--- config.mk ---
export PLATFORM = ihp-sg13g2
export DESIGN_NAME = mem_port_arbiter_flat
export DESIGN_NICKNAME = d
export VERILOG_FILES = /design/src/rtl/mem_port_arbiter_if.sv /design/src/rtl/mem_port_arbiter.sv /design/src/flat_wrapper.sv
export SDC_FILE = /design/constraint.sdc
export NUM_CORES = 1
export LEC_CHECK = 0
export ABC_AREA = 1
export BUFFER_PORTS_ARGS = -buffer_cell sg13g2_buf_2
export CAP_MARGIN = 20
export CORE_MARGIN = 25
export CORE_UTILIZATION = 51
export DETAILED_ROUTE_END_ITERATION = 16
export PLACE_DENSITY_LB_ADDON = 0.15
export SYNTH_ARGS = -nofsm -noshare
export SYNTH_HDL_FRONTEND = slang
export SYNTH_SLANG_ARGS = --single-unit
--- constraint.sdc ---
create_clock -name CLK -period 1.4 [get_ports CLK]
set_input_delay 0.21 -clock CLK [delete_from_list [all_inputs] [get_ports CLK]]
set_output_delay 0.21 -clock CLK [all_outputs]
set_load 0.005 [all_outputs]
--- src/rtl/mem_port_arbiter_if.sv ---
// Bus bundle for mem_port_arbiter: two requester ports (CPU and host),
// the shared memory port, and arbiter status outputs.
// slave  = the arbiter side; master = the requesters/memory side.
interface mem_port_arbiter_if #(
  parameter int ADDR_W = 16,
  parameter int DATA_W = 16
);
  logic              cpu_req;
  logic              cpu_we;
  logic [ADDR_W-1:0] cpu_addr;
  logic [DATA_W-1:0] cpu_wdata;
  logic [DATA_W-1:0] cpu_rdata;
  logic              cpu_ack;

  logic              host_req;
  logic              host_we;
  logic [ADDR_W-1:0] host_addr;
  logic [DATA_W-1:0] host_wdata;
  logic [DATA_W-1:0] host_rdata;
  logic              host_ack;

  logic              mem_en;
  logic              mem_we;
  logic [ADDR_W-1:0] mem_addr;
  logic [DATA_W-1:0] mem_wdata;
  logic [DATA_W-1:0] mem_rdata;

  logic              grant_host;
  logic              busy;
  logic [1:0]        dbg_state;

  modport slave (
    input  cpu_req, cpu_we, cpu_addr, cpu_wdata,
    output cpu_rdata, cpu_ack,
    input  host_req, host_we, host_addr, host_wdata,
    output host_rdata, host_ack,
    output mem_en, mem_we, mem_addr, mem_wdata,
    input  mem_rdata,
    output grant_host, busy, dbg_state
  );

  modport master (
    output cpu_req, cpu_we, cpu_addr, cpu_wdata,
    input  cpu_rdata, cpu_ack,
    output host_req, host_we, host_addr, host_wdata,
    input  host_rdata, host_ack,
    input  mem_en, mem_we, mem_addr, mem_wdata,
    output mem_rdata,
    input  grant_host, busy, dbg_state
  );
endinterface

--- src/rtl/mem_port_arbiter.sv ---
// mem_port_arbiter: grants the single shared memory port to the CPU or the
// host/loader, runs a fixed wait-state access, then returns a one-cycle ack
// followed by a dead TURN cycle.
// Build option: define MEM_ARB_RR_EN for round-robin conflict resolution;
// when undefined the CPU has fixed priority over the host.
module mem_port_arbiter #(
  parameter int ADDR_W      = 16,
  parameter int DATA_W      = 16,
  parameter int WAIT_CYCLES = 1
) (
  input logic               CLK,
  input logic               Reset,
  mem_port_arbiter_if.slave bus
);

  // 0 behaves as 1; the 4-bit counter tops out at 15 access cycles.
  localparam int WAIT_EFF = (WAIT_CYCLES < 1)  ? 1  :
                            (WAIT_CYCLES > 15) ? 15 : WAIT_CYCLES;
  localparam logic [3:0] CNT_LOAD = 4'(WAIT_EFF - 1);

  typedef enum logic [1:0] {
    IDLE   = 2'd0,
    ACCESS = 2'd1,
    ACK    = 2'd2,
    TURN   = 2'd3
  } state_t;

  state_t            state;
  state_t            state_next;
  logic [3:0]        cnt;
  logic              we_lat;
  logic [ADDR_W-1:0] addr_lat;
  logic [DATA_W-1:0] wdata_lat;
  logic              grant_host_r;
  logic [DATA_W-1:0] cpu_rdata_r;
  logic [DATA_W-1:0] host_rdata_r;
  logic              req_any;
  logic              pick_host;

`ifdef MEM_ARB_RR_EN
  // 1 when the host received the most recent grant; reset value favours CPU.
  logic              last_host;
`endif

  assign req_any = bus.cpu_req | bus.host_req;

  // Choose the winner among the requests visible in IDLE.
  always_comb begin
`ifdef MEM_ARB_RR_EN
    pick_host = bus.host_req & (~bus.cpu_req | ~last_host);
`else
    pick_host = bus.host_req & ~bus.cpu_req;
`endif
  end

  // State register.
  always_ff @(posedge CLK) begin
    if (!Reset) state <= IDLE;
    else        state <= state_next;
  end

  // Next-state sequencing: IDLE -> ACCESS (WAIT cycles) -> ACK -> TURN -> IDLE.
  always_comb begin
    state_next = state;
    case (state)
      IDLE:    if (req_any) state_next = ACCESS;
      ACCESS:  if (cnt == 4'd0) state_next = ACK;
      ACK:     state_next = TURN;
      TURN:    state_next = IDLE;
      default: state_next = IDLE;
    endcase
  end

  // Grant latching, wait counting and read-data capture.
  always_ff @(posedge CLK) begin
    if (!Reset) begin
      cnt          <= '0;
      we_lat       <= 1'b0;
      addr_lat     <= '0;
      wdata_lat    <= '0;
      grant_host_r <= 1'b0;
      cpu_rdata_r  <= '0;
      host_rdata_r <= '0;
`ifdef MEM_ARB_RR_EN
      last_host    <= 1'b1;
`endif
    end else begin
      if (state == IDLE && req_any) begin
        we_lat       <= pick_host ? bus.host_we    : bus.cpu_we;
        addr_lat     <= pick_host ? bus.host_addr  : bus.cpu_addr;
        wdata_lat    <= pick_host ? bus.host_wdata : bus.cpu_wdata;
        grant_host_r <= pick_host;
        cnt          <= CNT_LOAD;
`ifdef MEM_ARB_RR_EN
        last_host    <= pick_host;
`endif
      end else if (state == ACCESS) begin
        if (cnt == 4'd0) begin
          // Writes leave both rdata registers untouched.
          if (!we_lat) begin
            if (grant_host_r) host_rdata_r <= bus.mem_rdata;
            else              cpu_rdata_r  <= bus.mem_rdata;
          end
        end else begin
          cnt <= cnt - 4'd1;
        end
      end
    end
  end

  // Strobes are decoded from state so a reset edge drops them immediately.
  assign bus.mem_en     = (state == ACCESS);
  assign bus.mem_we     = (state == ACCESS) & we_lat;
  assign bus.mem_addr   = addr_lat;
  assign bus.mem_wdata  = wdata_lat;
  assign bus.cpu_ack    = (state == ACK) & ~grant_host_r;
  assign bus.host_ack   = (state == ACK) &  grant_host_r;
  assign bus.cpu_rdata  = cpu_rdata_r;
  assign bus.host_rdata = host_rdata_r;
  assign bus.grant_host = grant_host_r;
  assign bus.busy       = (state != IDLE);
  assign bus.dbg_state  = state;

endmodule

--- src/flat_wrapper.sv ---
// flat-port wrapper written by rule: the top's interface ports become plain ports
module mem_port_arbiter_flat 
#(
  parameter int ADDR_W      = 16,
  parameter int DATA_W      = 16,
  parameter int WAIT_CYCLES = 1
)
  (CLK, Reset, bus_cpu_req, bus_cpu_we, bus_cpu_addr, bus_cpu_wdata, bus_cpu_rdata, bus_cpu_ack, bus_host_req, bus_host_we, bus_host_addr, bus_host_wdata, bus_host_rdata, bus_host_ack, bus_mem_en, bus_mem_we, bus_mem_addr, bus_mem_wdata, bus_mem_rdata, bus_grant_host, bus_busy, bus_dbg_state);
  mem_port_arbiter_if #(.ADDR_W(ADDR_W), .DATA_W(DATA_W)) bus_i ();
  input logic CLK;
  input logic Reset;
  input wire logic [$bits(bus_i.cpu_req)-1:0] bus_cpu_req;
  input wire logic [$bits(bus_i.cpu_we)-1:0] bus_cpu_we;
  input wire logic [$bits(bus_i.cpu_addr)-1:0] bus_cpu_addr;
  input wire logic [$bits(bus_i.cpu_wdata)-1:0] bus_cpu_wdata;
  output wire logic [$bits(bus_i.cpu_rdata)-1:0] bus_cpu_rdata;
  output wire logic [$bits(bus_i.cpu_ack)-1:0] bus_cpu_ack;
  input wire logic [$bits(bus_i.host_req)-1:0] bus_host_req;
  input wire logic [$bits(bus_i.host_we)-1:0] bus_host_we;
  input wire logic [$bits(bus_i.host_addr)-1:0] bus_host_addr;
  input wire logic [$bits(bus_i.host_wdata)-1:0] bus_host_wdata;
  output wire logic [$bits(bus_i.host_rdata)-1:0] bus_host_rdata;
  output wire logic [$bits(bus_i.host_ack)-1:0] bus_host_ack;
  output wire logic [$bits(bus_i.mem_en)-1:0] bus_mem_en;
  output wire logic [$bits(bus_i.mem_we)-1:0] bus_mem_we;
  output wire logic [$bits(bus_i.mem_addr)-1:0] bus_mem_addr;
  output wire logic [$bits(bus_i.mem_wdata)-1:0] bus_mem_wdata;
  input wire logic [$bits(bus_i.mem_rdata)-1:0] bus_mem_rdata;
  output wire logic [$bits(bus_i.grant_host)-1:0] bus_grant_host;
  output wire logic [$bits(bus_i.busy)-1:0] bus_busy;
  output wire logic [$bits(bus_i.dbg_state)-1:0] bus_dbg_state;
  assign bus_i.cpu_req = bus_cpu_req;
  assign bus_i.cpu_we = bus_cpu_we;
  assign bus_i.cpu_addr = bus_cpu_addr;
  assign bus_i.cpu_wdata = bus_cpu_wdata;
  assign bus_cpu_rdata = bus_i.cpu_rdata;
  assign bus_cpu_ack = bus_i.cpu_ack;
  assign bus_i.host_req = bus_host_req;
  assign bus_i.host_we = bus_host_we;
  assign bus_i.host_addr = bus_host_addr;
  assign bus_i.host_wdata = bus_host_wdata;
  assign bus_host_rdata = bus_i.host_rdata;
  assign bus_host_ack = bus_i.host_ack;
  assign bus_mem_en = bus_i.mem_en;
  assign bus_mem_we = bus_i.mem_we;
  assign bus_mem_addr = bus_i.mem_addr;
  assign bus_mem_wdata = bus_i.mem_wdata;
  assign bus_i.mem_rdata = bus_mem_rdata;
  assign bus_grant_host = bus_i.grant_host;
  assign bus_busy = bus_i.busy;
  assign bus_dbg_state = bus_i.dbg_state;
  mem_port_arbiter #(.ADDR_W(ADDR_W), .DATA_W(DATA_W), .WAIT_CYCLES(WAIT_CYCLES)) u_core (.CLK(CLK), .Reset(Reset), .bus(bus_i));
endmodule
--- ihp-sg13g2_excerpts/config.mk ---
# Some lines of ihp-sg13g2/config.mk
# A value set with ?= is a default, which the design's own settings replace.
export DONT_USE_CELLS += \
sg13g2_lgcp_1 \
sg13g2_sighold \
sg13g2_slgcp_1 \
sg13g2_dfrbp_2
export IO_PLACER_V ?= Metal2
export IO_PLACER_H ?= Metal3
export MIN_ROUTING_LAYER    ?= Metal2
export MAX_ROUTING_LAYER    ?= Metal5
--- ihp-sg13g2_excerpts/tech.lef ---
# Some lines of ihp-sg13g2/lef/sg13g2_tech.lef
LAYER Metal2
  TYPE ROUTING ;
  DIRECTION VERTICAL ;
  PITCH 0.48 ;
  WIDTH 0.20 ;
END Metal2
LAYER Metal3
  TYPE ROUTING ;
  DIRECTION HORIZONTAL ;
  PITCH 0.42 ;
  WIDTH 0.20 ;
END Metal3
LAYER Metal4
  TYPE ROUTING ;
  DIRECTION VERTICAL ;
  PITCH 0.48 ;
  WIDTH 0.20 ;
END Metal4
LAYER Metal5
  TYPE ROUTING ;
  DIRECTION HORIZONTAL ;
  PITCH 0.42 ;
  WIDTH 0.20 ;
END Metal5
# Some lines of ihp-sg13g2/lef/sg13g2_stdcell.lef
SITE CoreSite
  CLASS CORE ;
  SIZE 0.48 BY 3.78 ;
END CoreSite
--- ihp-sg13g2_excerpts/setRC.tcl ---
# Some lines of ihp-sg13g2/setRC.tcl
# kohm/um and pF/um, for estimates until the routed wires are extracted.
set_layer_rc -layer Metal2 -resistance 2.53519E-03 -capacitance 1.69121E-04
set_layer_rc -layer Metal3 -resistance 1.54329E-03 -capacitance 1.82832E-04
set_layer_rc -layer Metal4 -resistance 6.31424E-04 -capacitance 1.66454E-04
set_layer_rc -layer Metal5 -resistance 6.84051E-04 -capacitance 8.57431E-05
set_wire_rc -signal -resistance 2.07259E-03 -capacitance 1.73072E-04
set_wire_rc -clock -resistance 2.48603E-03 -capacitance 1.44812E-04
--- ihp-sg13g2_excerpts/cells.lib ---
/* Excerpt of the cell library that the flow read, with its values unchanged. It holds, for a
   selection of cell families, the type with the most instances after synthesis (run 1). Some cells
   of the worst setup path after layout (run 1) are included. Some of that path's arcs have their
   delay table, with only the index points near the path's slews and loads. Other cells, attributes
   and tables are omitted. */
/* ihp-sg13g2/lib/sg13g2_stdcell_typ_1p20V_25C.lib */
library (sg13g2_stdcell_typ_1p20V_25C) {
  delay_model : table_lookup;
  capacitive_load_unit (1,pf);
  leakage_power_unit : "1pW";
  time_unit : "1ns";
  voltage_unit : "1V";
  input_threshold_pct_fall : 50;
  input_threshold_pct_rise : 50;
  nom_temperature : 25;
  nom_voltage : 1.2;
  output_threshold_pct_fall : 50;
  output_threshold_pct_rise : 50;
  slew_lower_threshold_pct_fall : 20;
  slew_lower_threshold_pct_rise : 20;
  slew_upper_threshold_pct_fall : 80;
  slew_upper_threshold_pct_rise : 80;
  operating_conditions (sg13g2_stdcell_typ_1p20V_25C) {
    process : 1;
    temperature : 25;
    voltage : 1.2;
  }
  lu_table_template (TIMING_DELAY_7x7ds1) {
    variable_1 : input_net_transition;
    variable_2 : total_output_net_capacitance;
  }
  cell (sg13g2_dfrbpq_1) {
    area : 48.9888;
    cell_leakage_power : 510.516;
    pin (Q) {
      direction : "output";
      function : "IQ";
      timing () {
        related_pin : "CLK";
        timing_sense : non_unate;
        timing_type : rising_edge;
        cell_rise (TIMING_DELAY_7x7ds1) {
          index_1 ("0.0186, 0.0966");
          index_2 ("0.001, 0.0234");
          values ( \
            "0.156312, 0.221556", \
            "0.193883, 0.259702" \
          );
        }
      }
    }
    pin (CLK) {
      direction : "input";
      capacitance : 0.00276968;
    }
    pin (D) {
      direction : "input";
      capacitance : 0.00141962;
    }
    pin (RESET_B) {
      direction : "input";
      capacitance : 0.00508666;
    }
    ff (IQ,IQN) {
      clear : "RESET_B'";
      clocked_on : "CLK";
      next_state : "D";
    }
  }
  cell (sg13g2_inv_1) {
    area : 5.4432;
    cell_leakage_power : 63.0032;
    pin (Y) {
      direction : "output";
      function : "!(A)";
    }
    pin (A) {
      direction : "input";
      capacitance : 0.00286745;
    }
  }
  cell (sg13g2_inv_4) {
    area : 10.8864;
    pin (Y) {
      direction : "output";
      function : "!(A)";
      timing () {
        related_pin : "A";
        timing_sense : negative_unate;
        timing_type : combinational;
        cell_fall (TIMING_DELAY_7x7ds1) {
          index_1 ("0.0966, 0.174");
          index_2 ("0.001, 0.0936, 0.156");
          values ( \
            "0.0319803, 0.117677, 0.155566", \
            "0.0399339, 0.151627, 0.196367" \
          );
        }
      }
    }
    pin (A) {
      direction : "input";
      capacitance : 0.0112211;
    }
  }
  cell (sg13g2_nand2_1) {
    area : 7.2576;
    cell_leakage_power : 81.2456;
    pin (Y) {
      direction : "output";
      function : "!(A*B)";
      timing () {
        related_pin : "A";
        timing_sense : negative_unate;
        timing_type : combinational;
        cell_rise (TIMING_DELAY_7x7ds1) {
          index_1 ("0.0186, 0.0966");
          index_2 ("0.001, 0.0234");
          values ( \
            "0.022718, 0.0868603", \
            "0.0437056, 0.129513" \
          );
        }
      }
    }
    pin (A) {
      direction : "input";
      capacitance : 0.00288593;
    }
    pin (B) {
      direction : "input";
      capacitance : 0.00297812;
    }
  }
  cell (sg13g2_nor2_2) {
    area : 10.8864;
    pin (Y) {
      direction : "output";
      function : "!(A+B)";
      timing () {
        related_pin : "B";
        timing_sense : negative_unate;
        timing_type : combinational;
        cell_rise (TIMING_DELAY_7x7ds1) {
          index_1 ("0.0186, 0.0966, 0.174");
          index_2 ("0.0234, 0.039");
          values ( \
            "0.0993172, 0.144975", \
            "0.133242, 0.179925", \
            "0.161613, 0.212425" \
          );
        }
      }
    }
    pin (A) {
      direction : "input";
      capacitance : 0.00580332;
    }
    pin (B) {
      direction : "input";
      capacitance : 0.00560432;
    }
  }
}
# Use of the excerpt's cells after synthesis (run 1)
# synth_cells_by_type
cell_type	count	total_area_um2
nand2_1	111	805.6
inv_1	88	479.0
dfrbpq_1	72	3527.2
nor2_2	22	239.5
inv_4	2	21.8
types not in the excerpt (16)	193	1809.0
total	488	6882.0

# Slew, load and delay along the final worst setup path (run 1)
# With extracted wires. A load is pins plus wire; the timer also models wire resistance, so a delay can differ from the table's value at that load.
# layout_launch
path_kind	register to register
launch_clock_arrival_ns	0.3317
# layout_path_arcs
cell_type	arc	edge_in_out	input_wire_delay_ns	input_slew_ns	load_pF	cell_delay_ns	t_out_ns
dfrbpq_1	CLK to Q	rise to rise	0.0000	0.0317	0.0230	0.2266	0.5583
inv_4	A to Y	rise to fall	0.0004	0.0998	0.0134	0.0439	0.6026
nor2_2	B to Y	fall to rise	0.0001	0.0290	0.0293	0.1208	0.7234
nor2b_2	B_N to Y	rise to rise	0.0005	0.1356	0.0296	0.2139	0.9378
buf_1	A to X	rise to rise	0.0004	0.1417	0.0334	0.1894	1.1276
buf_1	A to X	rise to rise	0.0006	0.1420	0.0307	0.1819	1.3101
nand3_1	B to Y	rise to fall	0.0003	0.1312	0.0041	0.1079	1.4183
nand2_1	A to Y	fall to rise	0.0000	0.0778	0.0054	0.0545	1.4728
nor2b_1	A to Y	rise to fall	0.0001	0.0503	0.0018	0.0326	1.5055
# layout_capture
arrival_ns	1.5055
t_required_ns	1.6257
path_slack_ns	0.1202

==> results.yml, run 1 <==
sta:
  fin_crit_ns: 1.28
  slew_headroom: 0.899
  finalSetupViolCount: 0
  fin_crit_sh: 0.914
  max_freq_mhz: 781
  tightest_slew_ns: 0.252
  tns_ns: 0
  skew_ns: 0.00404
  drv_fanout: 1
  final_hold_viol_count: 0
  finalMaxSlewViolations: 0
  rsz0062_at_grt: "no"
route:
  drt_iter0_drc: 258
  ant_nets: 0
  wl_per_cell_um: 21.8
  drt_first_pass_iters: 4
  wl_metal4_um: 390
  vias: 3672
  wl_metal2_mm: 9.17
  totalWireLength_mm: 16.7
  metal3WireLength_mm: 7.16
  remaining_drc_errors: 0
  viasPerCell: 4.78
final_layout:
  syn_to_final_growth_pct: 38.1
  fill_cells: 674
  layout-drive-gt1-share: 0.296
  nNetsFinal: 848
  antenna_cells: 0
  fin_util: 0.724
synth:
  ys_seq_area_frac: 0.513
  syn_avg_cell_area_um2: 14.1
  synth_area_um2: 6880
  ys_types: 21
  ys.flop_type: "dfrbpq_1"
  ys_ff_latch: 72
  synthCells: 488
  synth-warning-count: 1
global_route:
  grt_usage: 0.0824
  gr-usage-metal3: 0.126
  antenna_found_initial: 0
  grt_start_max_net_pins: 17
  grt_busiest_layer: "Metal2"
  grt_pass1_wl_mm: 25.5
  grt_pass1_vias: 3737
  grt_use_metal4: 0
  use_metal2: 0.214
  grt.overflow.total: 0
worst_setup_path:
  crit_type: "reg -> reg"
  cp.arrival_ns: 1.51
  start_kind: "flop"
  path_delay_family: "simple AND/OR/NAND/NOR gates"
  max_stage_delay_ns: 0.23
  path_cells: "inv_4 > nor2_2 > nor2b_2 > buf_1 > buf_1 > nand3_1 > nand2_1 > nor2b_1"
  critPathSlowestCell: "dfrbpq_1"
  path_buf_inv: 3
  crit_required_ns: 1.63
  crit_path_max_fanout: 8
  endpoint_kind: "flop"
  crit_top_cell: "buf_1"
clock_network:
  htree_num_levels: 4
  cts_tree: "done"
  cts_sinks: 72
  clk_latency_ns: 0.34
  root_buffer: "buf_4"
  clk_path_buf_depth: 2
  numCtsBuffers: 17
  path_clk_slew_ns: 0.03
outcome:
  status: "complete, but fails checks"
  violations: "fanout limit"
placement:
  place_hpwl_mm: 13.9
  gp_congestion: 0.573
  io_buffers: 157
power_and_ir_drop:
  ir_worst_vdd_v: 0.0140
  p_leak_nw: 278
  p_total_mw: 5.13
  p_per_area_nw_per_um2: 539
flow_run:
  cap_viol_max_count: 0
floorplan:
  core-area_um2: 13100
  ios: 158
  dieHeight_um: 166
  dieArea_um2: 27600
  num_rows: 30
  die_w_um: 166
  start_util: 0.525
  tap_cells: 0
min_path:
  min-delay-path-class: "in -> reg"
==> placed cells by master, fill, tap and decap left out, types with 6 or more instances in the layout <==
master and count:
nor2_2 22, o21ai_1 67, buf_2 164, nand2b_1 6
nand2b_2 10, tiehi 72, dfrbpq_1 72, nor2_1 19
inv_1 96, buf_8 22, nor2b_1 17, nand2_1 111
a21oi_1 6, buf_1 39, nand3_1 34
==> where the power goes <==
part / switching [mW] / total, mW / internal, mW
registers: 0.0551 / 3.03 / 2.98
clock network: 0.563 / 1.44 / 0.878
logic: 0.351 / 0.651 / 0.300
total: 0.969 / 5.13 / 4.16
==> worst paths after layout <==
check / startpoint / end / slack (ns) / cells past startpoint
max: u_core.bus.dbg_state[0] / u_core.bus.host_rdata[2] / 0.12 / 8
min: bus_host_req / u_core.bus.grant_host / 0.09 / 3
min reg2reg: u_core.cnt[3] / u_core.cnt[3] / 0.29 / 2
max reg2reg: u_core.bus.dbg_state[0] / u_core.bus.host_rdata[2] / 0.12 / 8
==> through the flow <==
step | instance area [um2] | setup slack (ns) | hold WS (ns) | std cells
6_report | 9500 | 0.120 | 0.0863 | 768
5_1_grt | 9500 | 0.00391 | 0.0646 | 768
4_1_cts | 9500 | 0.126 | 0.0755 | 768
3_5_place_dp | 9070 | 0.117 | 0.284 | 743
3_3_place_gp | 9040 | 0.197 | 0.282 | 740
2_1_floorplan | 7400 | 0.372 | 0.265 | 559
==> layout make-up <==
cell class / count / area (um2) / share of cell area
timing repair buffer: 210 / 1930 / 0.203
multi-input combinational: 299 / 2590 / 0.273
clock inverter: 8 / 43.5 / 0.00458
sequential: 72 / 3530 / 0.371
inverter: 90 / 501 / 0.0527
tie: 72 / 523 / 0.0550
clock buffer: 17 / 392 / 0.0412
==> routing by layer <==
metal,up-vias,part of all wire
Metal4,0,0.023
Metal1,2022,-
Metal5,-,0
Metal3,79,0.43
Metal2,1571,0.55
==> worst register-to-register path: cells and delay by family, from the launching register on <==
| kind | cells | stage delay, ns |
|---|---|---|
| buf+inv | 3 | 0.41 |
| flops | 1 | 0.23 |
| simple gates | 5 | 0.52 |
==> synthesized netlist by cell type, types with 3 or more instances <==
master | count | area (um2)
a21oi_1 | 6 | 54.4
nand3_1 | 34 | 308
o21ai_1 | 67 | 608
nand2_1 | 111 | 806
nand2b_2 | 10 | 145
nor2_1 | 19 | 138
nand2b_1 | 6 | 54.4
dfrbpq_1 | 72 | 3530
buf_8 | 3 | 70.8
nor2_2 | 22 | 240
inv_1 | 88 | 479
nor2b_1 | 17 | 154
buf_1 | 13 | 94.3
buf_2 | 10 | 90.7
==> repair_timing <==
action / CTS / global route
hold buffers: 0 / 0
resized for setup: 0 / 1
setup buffers: 0 / 0
endpoints found under the setup margin: 0 / 3
==> flip-flops by register name, summed over array words and instances (netlist names) <==
name and cells:
u_core.bus.cpu_rdata 16, u_core.bus.host_rdata 16, u_core.bus.dbg_state 2, u_core.bus.grant_host 1, u_core.bus.mem_wdata 16, u_core.cnt 4
u_core.we_lat 1, u_core.bus.mem_addr 16
==> kinds of logic (layout without fill, tap and decap cells) <==
logic type / count (synthesis) / after routing / synth area share
other: 1 / 72 / 0.00105
buffers and inverters: 116 / 325 / 0.110
AO/OA/AOI/OAI: 74 / 74 / 0.0983
AND/OR/NAND/NOR: 225 / 225 / 0.278
flip-flops: 72 / 72 / 0.513
Power figures use the tool's default switching activity.
==> run 2: changes to the inputs <==
ABC_AREA = not set   (was 1)
CORE_UTILIZATION = 49   (was 51)
==> results.yml, run 2 <==
outcome:
  status: "complete, but fails checks"
  violations: "fanout limit"
final_layout:
  final_cell_mix: "buf_2 (161), dfrbpq_1 (72), tiehi (72)"
  antenna_cells: 0
  nNetsFinal: 707
  layout_commonest_cell: "buf_2"
  seqCellArea_um2: 3530
  final_area_um2: 8680
  fill_cells: 590
  layout-drive-gt1-share: 0.297
  syn_to_final_growth_pct: 39.0
  multi_input_area_um2: 2280
sta:
  rsz0062_at_grt: "no"
  max_freq_mhz: 804
  drv_fanout: 1
  fin_crit_sh: 0.888
  finalSetupViolCount: 0
  slew_headroom: 0.910
  fin_crit_ns: 1.24
  finalMaxSlewViolations: 0
  tns_ns: 0
  tightest_slew_ns: 0.226
  skew_ns: 0.00635
  final_hold_viol_count: 0
worst_setup_path:
  critPathSlowestCell: "or4_1"
  max_stage_delay_ns: 0.26
  path_cells: "or4_1 > nor4_2 > buf_2 > buf_1 > nand2b_1 > a21oi_1"
  cp.arrival_ns: 1.46
  crit_type: "reg -> reg"
  endpoint_kind: "flop"
  start_kind: "flop"
  crit_path_max_fanout: 6
  rr_endpoint: "u_core.bus.host_rdata[12]"
  reg2reg_from: "u_core.cnt[0]"
  reg2regPathDepth: 6
  crit_required_ns: 1.61
  r2r_slack_ns: 0.16
placement:
  gp_congestion: 0.568
  dpl-instance-area_um2: 8250
  io_buffers: 157
  place_hpwl_mm: 12.7
floorplan:
  start_util: 0.507
  ios: 158
  dieArea_um2: 26500
  num_rows: 29
  core-area_um2: 12300
  tap_cells: 0
  die_w_um: 163
  dieHeight_um: 163
route:
  remaining_drc_errors: 0
  drt_iter0_drc: 150
  wl_metal4_um: 205
  viasPerCell: 4.86
  wl_per_cell_um: 24.0
  ant_nets: 0
  wl_metal2_mm: 8.05
  drt_first_pass_iters: 4
  vias: 3045
  metal3WireLength_mm: 6.77
  totalWireLength_mm: 15.0
synth:
  ys.flop_type: "dfrbpq_1"
  synthCells: 362
  yosysTopAreaCell: "dfrbpq_1"
  synth.area.top_cells: "dfrbpq_1 (56%), mux2_1 (9.6%), nand2_1 (8.0%)"
  yosysTopAreaCellShare: 0.565
  synth_area_um2: 6250
  synth_commonest_cells: "dfrbpq_1 (72), nand2_1 (69), o21ai_1 (52)"
  synth_most_common_cell: "dfrbpq_1"
  ys_seq_area_frac: 0.565
  ys_types: 24
  synth-warning-count: 1
  syn_avg_cell_area_um2: 17.3
  ys_ff_latch: 72
clock_network:
  cts_tree: "done"
  htree_num_levels: 4
  clk_path_buf_depth: 2
  path_clk_slew_ns: 0.03
  cts_hold_repair.buffers: 0
  postCtsSetupRepairBufs: 0
  numCtsBuffers: 17
  cts-resized-gates: 0
  clk_latency_ns: 0.34
  cts_sinks: 72
  root_buffer: "buf_4"
power_and_ir_drop:
  p_total_mw: 4.97
  p_per_area_nw_per_um2: 573
  p_leak_nw: 281
  ir_worst_vdd_v: 0.00830
global_route:
  antenna_found_initial: 0
  grt_usage: 0.0772
  grt_start_max_net_pins: 17
  grt_pass1_wl_mm: 22.1
  grt.overflow.total: 0
  grt_pass1_vias: 3242
flow_run:
  cap_viol_max_count: 0
min_path:
  hold_depth: 3
  hold_start: "bus_mem_rdata[9]"
  min-delay-path-class: "in -> reg"
  holdPathEnd: "u_core.bus.cpu_rdata[9]"
-- run 2: cell count changes in the layout (fill, tap and decap cells not counted), sizes merged, moves of 2 or more --
cell	change
a221oi	+2
inv	-51
nand3	-18
or4	+2
buf	-18
nor3	+3
o21ai	-15
a21oi	+12
nor2	-35
nand2b	+2
nand2	-44
nor2b	-18
mux2	+33
or2	+3
-- run 2: worst max-delay path by stage --
stage	startpoint	endpoint	slack (ns)	depth (start not counted)
2_1_floorplan	u_core.cnt[0]	u_core.bus.host_rdata[5]	0.32	5
3_3_place_gp	u_core.bus.dbg_state[1]	u_core.bus.mem_wdata[4]	0.23	7
3_5_place_dp	bus_host_req	u_core.bus.mem_addr[5]	0.10	7
4_1_cts	u_core.cnt[0]	u_core.bus.host_rdata[12]	0.17	6
5_1_grt	u_core.bus.dbg_state[1]	u_core.bus.host_rdata[12]	0.05	6
6_report	u_core.cnt[0]	u_core.bus.host_rdata[12]	0.16	6
-- run 2: metal layers --
| metal | part of all wire | up-vias | GRT usage |
|---|---|---|---|
| Metal1 | - | 1693 | - |
| Metal2 | 0.54 | 1319 | 0.189 |
| Metal3 | 0.45 | 33 | 0.125 |
| Metal4 | 0.014 | 0 | 0.00137 |
| Metal5 | 0 | - | 0 |
-- run 2: logic make-up (layout without fill, tap and decap cells) --
| family | Yosys count | count (layout) | share of synthesized area |
|---|---|---|---|
| and+or+nand+nor | 121 | 121 | 0.161 |
| other | 1 | 72 | 0.00116 |
| muxes | 33 | 33 | 0.0958 |
| DFF | 72 | 72 | 0.565 |
| buffers and inverters | 62 | 256 | 0.0700 |
| AOI/OAI and AO/OA | 73 | 73 | 0.108 |
-- run 2: cell type report --
cell class | instances | area share
clock buffers | 17 | 0.0451
clock inverters | 8 | 0.00502
inverters | 39 | 0.0245
multi-input cells | 227 | 0.262
flip-flops and latches | 72 | 0.406
tie cells | 72 | 0.0602
repair buffers | 192 | 0.197
-- run 2: through the flow --
stage	hold WS, ns	worst slack, ns	instances	utilization
floorplan	0.264	0.317	433	-
global placement	0.275	0.230	600	0.669
detailed placement	0.277	0.105	602	0.670
CTS	0.0389	0.170	627	0.705
global route	0.0302	0.0536	627	0.705
finish	0.0537	0.157	627	0.705
-- run 2: worst max-delay path, delay by kind of cell (launching register included) --
family                 cells  cell delay [ns]
and+or+nand+nor            3             0.57
buffers and inverters      2             0.29
DFF                        1             0.20
AOI/OAI and AO/OA          1             0.06
-- run 2: where the power goes --
part	total, mW	internal (mW)	switching [mW]
clock	1.44	0.878	0.561
combinational	0.520	0.255	0.265
sequential	3.01	2.96	0.0486
==> run 3: changes to the inputs <==
PLACE_DENSITY = 0.81   (was not set)
PLACE_DENSITY_LB_ADDON = not set   (was 0.15)
==> results.yml, run 3 (synthesis results as in run 2) <==
outcome:
  status: "complete, but fails checks"
  violations: "fanout limit"
route:
  drt_iter0_drc: 132
  metal3WireLength_mm: 7.57
  vias: 3050
  wl_metal4_um: 86
  drt_first_pass_iters: 4
  remaining_drc_errors: 0
  wl_per_cell_um: 24.1
  totalWireLength_mm: 15.2
  wl_metal2_mm: 7.50
  route.top_layer_used: "Metal4"
  viasPerCell: 4.85
  ant_nets: 0
sta:
  tightest_slew_ns: 0.316
  finalMaxSlewViolations: 0
  fin_crit_sh: 0.884
  fin_crit_ns: 1.24
  slew_headroom: 0.874
  tns_ns: 0
  final_hold_viol_count: 0
  max_freq_mhz: 808
  drv_fanout: 1
  finalSetupViolCount: 0
  rsz0062_at_grt: "no"
  skew_ns: 0.00345
  holdWs_ns: 0.0595
floorplan:
  num_rows: 29
  tap_cells: 0
  dieArea_um2: 26500
  die_w_um: 163
  core-area_um2: 12300
  start_util: 0.507
  dieHeight_um: 163
  ios: 158
power_and_ir_drop:
  p_per_area_nw_per_um2: 568
  p_clk_frac: 0.285
  pwr-share-seq: 0.607
  p_switching_mw: 0.853
  intPower_mw: 4.11
  share_comb_of_total_power: 0.108
  ir_worst_vdd_v: 0.00640
  p_leak_nw: 278
  p_sw_frac: 0.172
clock_network:
  cts-resized-gates: 0
  cts_hold_repair.buffers: 0
  root_buffer: "buf_4"
  cts_sinks: 72
  htree_num_levels: 4
  clk_latency_ns: 0.33
  postCtsSetupRepairBufs: 0
  path_clk_slew_ns: 0.03
  clk_path_buf_depth: 2
  cts_tree: "done"
  numCtsBuffers: 17
placement:
  io_buffers: 157
  place_hpwl_mm: 12.9
  dpl-instance-area_um2: 8310
  gp_congestion: 0.582
  dpl.cell_count: 604
worst_setup_path:
  crit_type: "reg -> out"
  start_kind: "flop"
  path_delay_family: "buffers and inverters"
  cp.arrival_ns: 1.03
  path_buf_inv: 3
  critPathSlowestCell: "dfrbpq_1"
  path_cells: "nand2b_2 > buf_1 > inv_1 > buf_2"
  crit_path_max_fanout: 6
  endpoint_kind: "output pin"
  crit_required_ns: 1.19
  max_stage_delay_ns: 0.25
global_route:
  grt_pass1_vias: 3361
  grt_start_max_net_pins: 17
  grt_usage: 0.0775
  antenna_found_initial: 0
  grt.overflow.total: 0
  grt_pass1_wl_mm: 22.6
final_layout:
  layout-drive-gt1-share: 0.304
  layout_commonest_cell: "buf_2"
  fin_cells: 629
  antenna_cells: 0
  nNetsFinal: 709
  fin_util: 0.711
  final_cell_mix: "buf_2 (163), dfrbpq_1 (72), tiehi (72)"
  final_area_um2: 8750
  syn_to_final_growth_pct: 40.1
flow_run:
  cap_viol_max_count: 0
min_path:
  min-delay-path-class: "in -> reg"
==> run 3: cell count changes in the layout (fill, tap and decap cells not counted), sizes merged <==
cell,previous run,this run
buf,209,211
==> run 3: routing by layer <==
layer | up-vias | track usage
Metal2 | 1321 | 0.177
Metal5 | - | 0
Metal1 | 1699 | -
Metal3 | 30 | 0.137
Metal4 | 0 | 0
==> run 3: worst paths after layout <==
kind | startpoint | to | slack, ns | cells after the start
max | u_core.bus.dbg_state[1] | bus_mem_en | 0.16 | 4
min | bus_mem_rdata[2] | u_core.bus.host_rdata[2] | 0.06 | 3
max reg2reg | u_core.cnt[0] | u_core.bus.cpu_rdata[12] | 0.17 | 6
min reg2reg | u_core.bus.cpu_rdata[3] | u_core.bus.cpu_rdata[3] | 0.29 | 2
==> run 3: final cells by class <==
cell class	count	area [um2]
Clock buffer	17	392
Tie cell	72	523
Multi-Input combinational cell	227	2280
Fill cell	590	3560
Timing Repair Buffer	194	1780
Inverter	39	212
Sequential cell	72	3530
Clock inverter	8	43.5
==> run 3: through the flow <==
stage | worst slack [ns] | total power, mW
after detailed placement | 0.160 | 3.58
after CTS | 0.124 | 5.01
final | 0.162 | 4.97
after global placement | 0.213 | 3.56
after global routing | 0.0384 | 5.16
after floorplan | 0.317 | 3.29
==> run 3: tightest hold or removal path: stages <==
cell and delay (ns):
buf_2 0.06, nand2_1 0.03, a21oi_1 0.05
==> run 3: power by group through the flow <==
| stage | registers [mW] | clock network, mW | logic (mW) |
|---|---|---|---|
| 4_1_cts | 3.01 | 1.45 | 0.543 |
| 3_3_place_gp | 3.04 | 0 | 0.527 |
| 3_5_place_dp | 3.04 | 0 | 0.541 |
| 5_1_grt | 3.02 | 1.54 | 0.601 |
| 2_1_floorplan | 3.03 | 0 | 0.253 |
| 6_report | 3.01 | 1.41 | 0.538 |
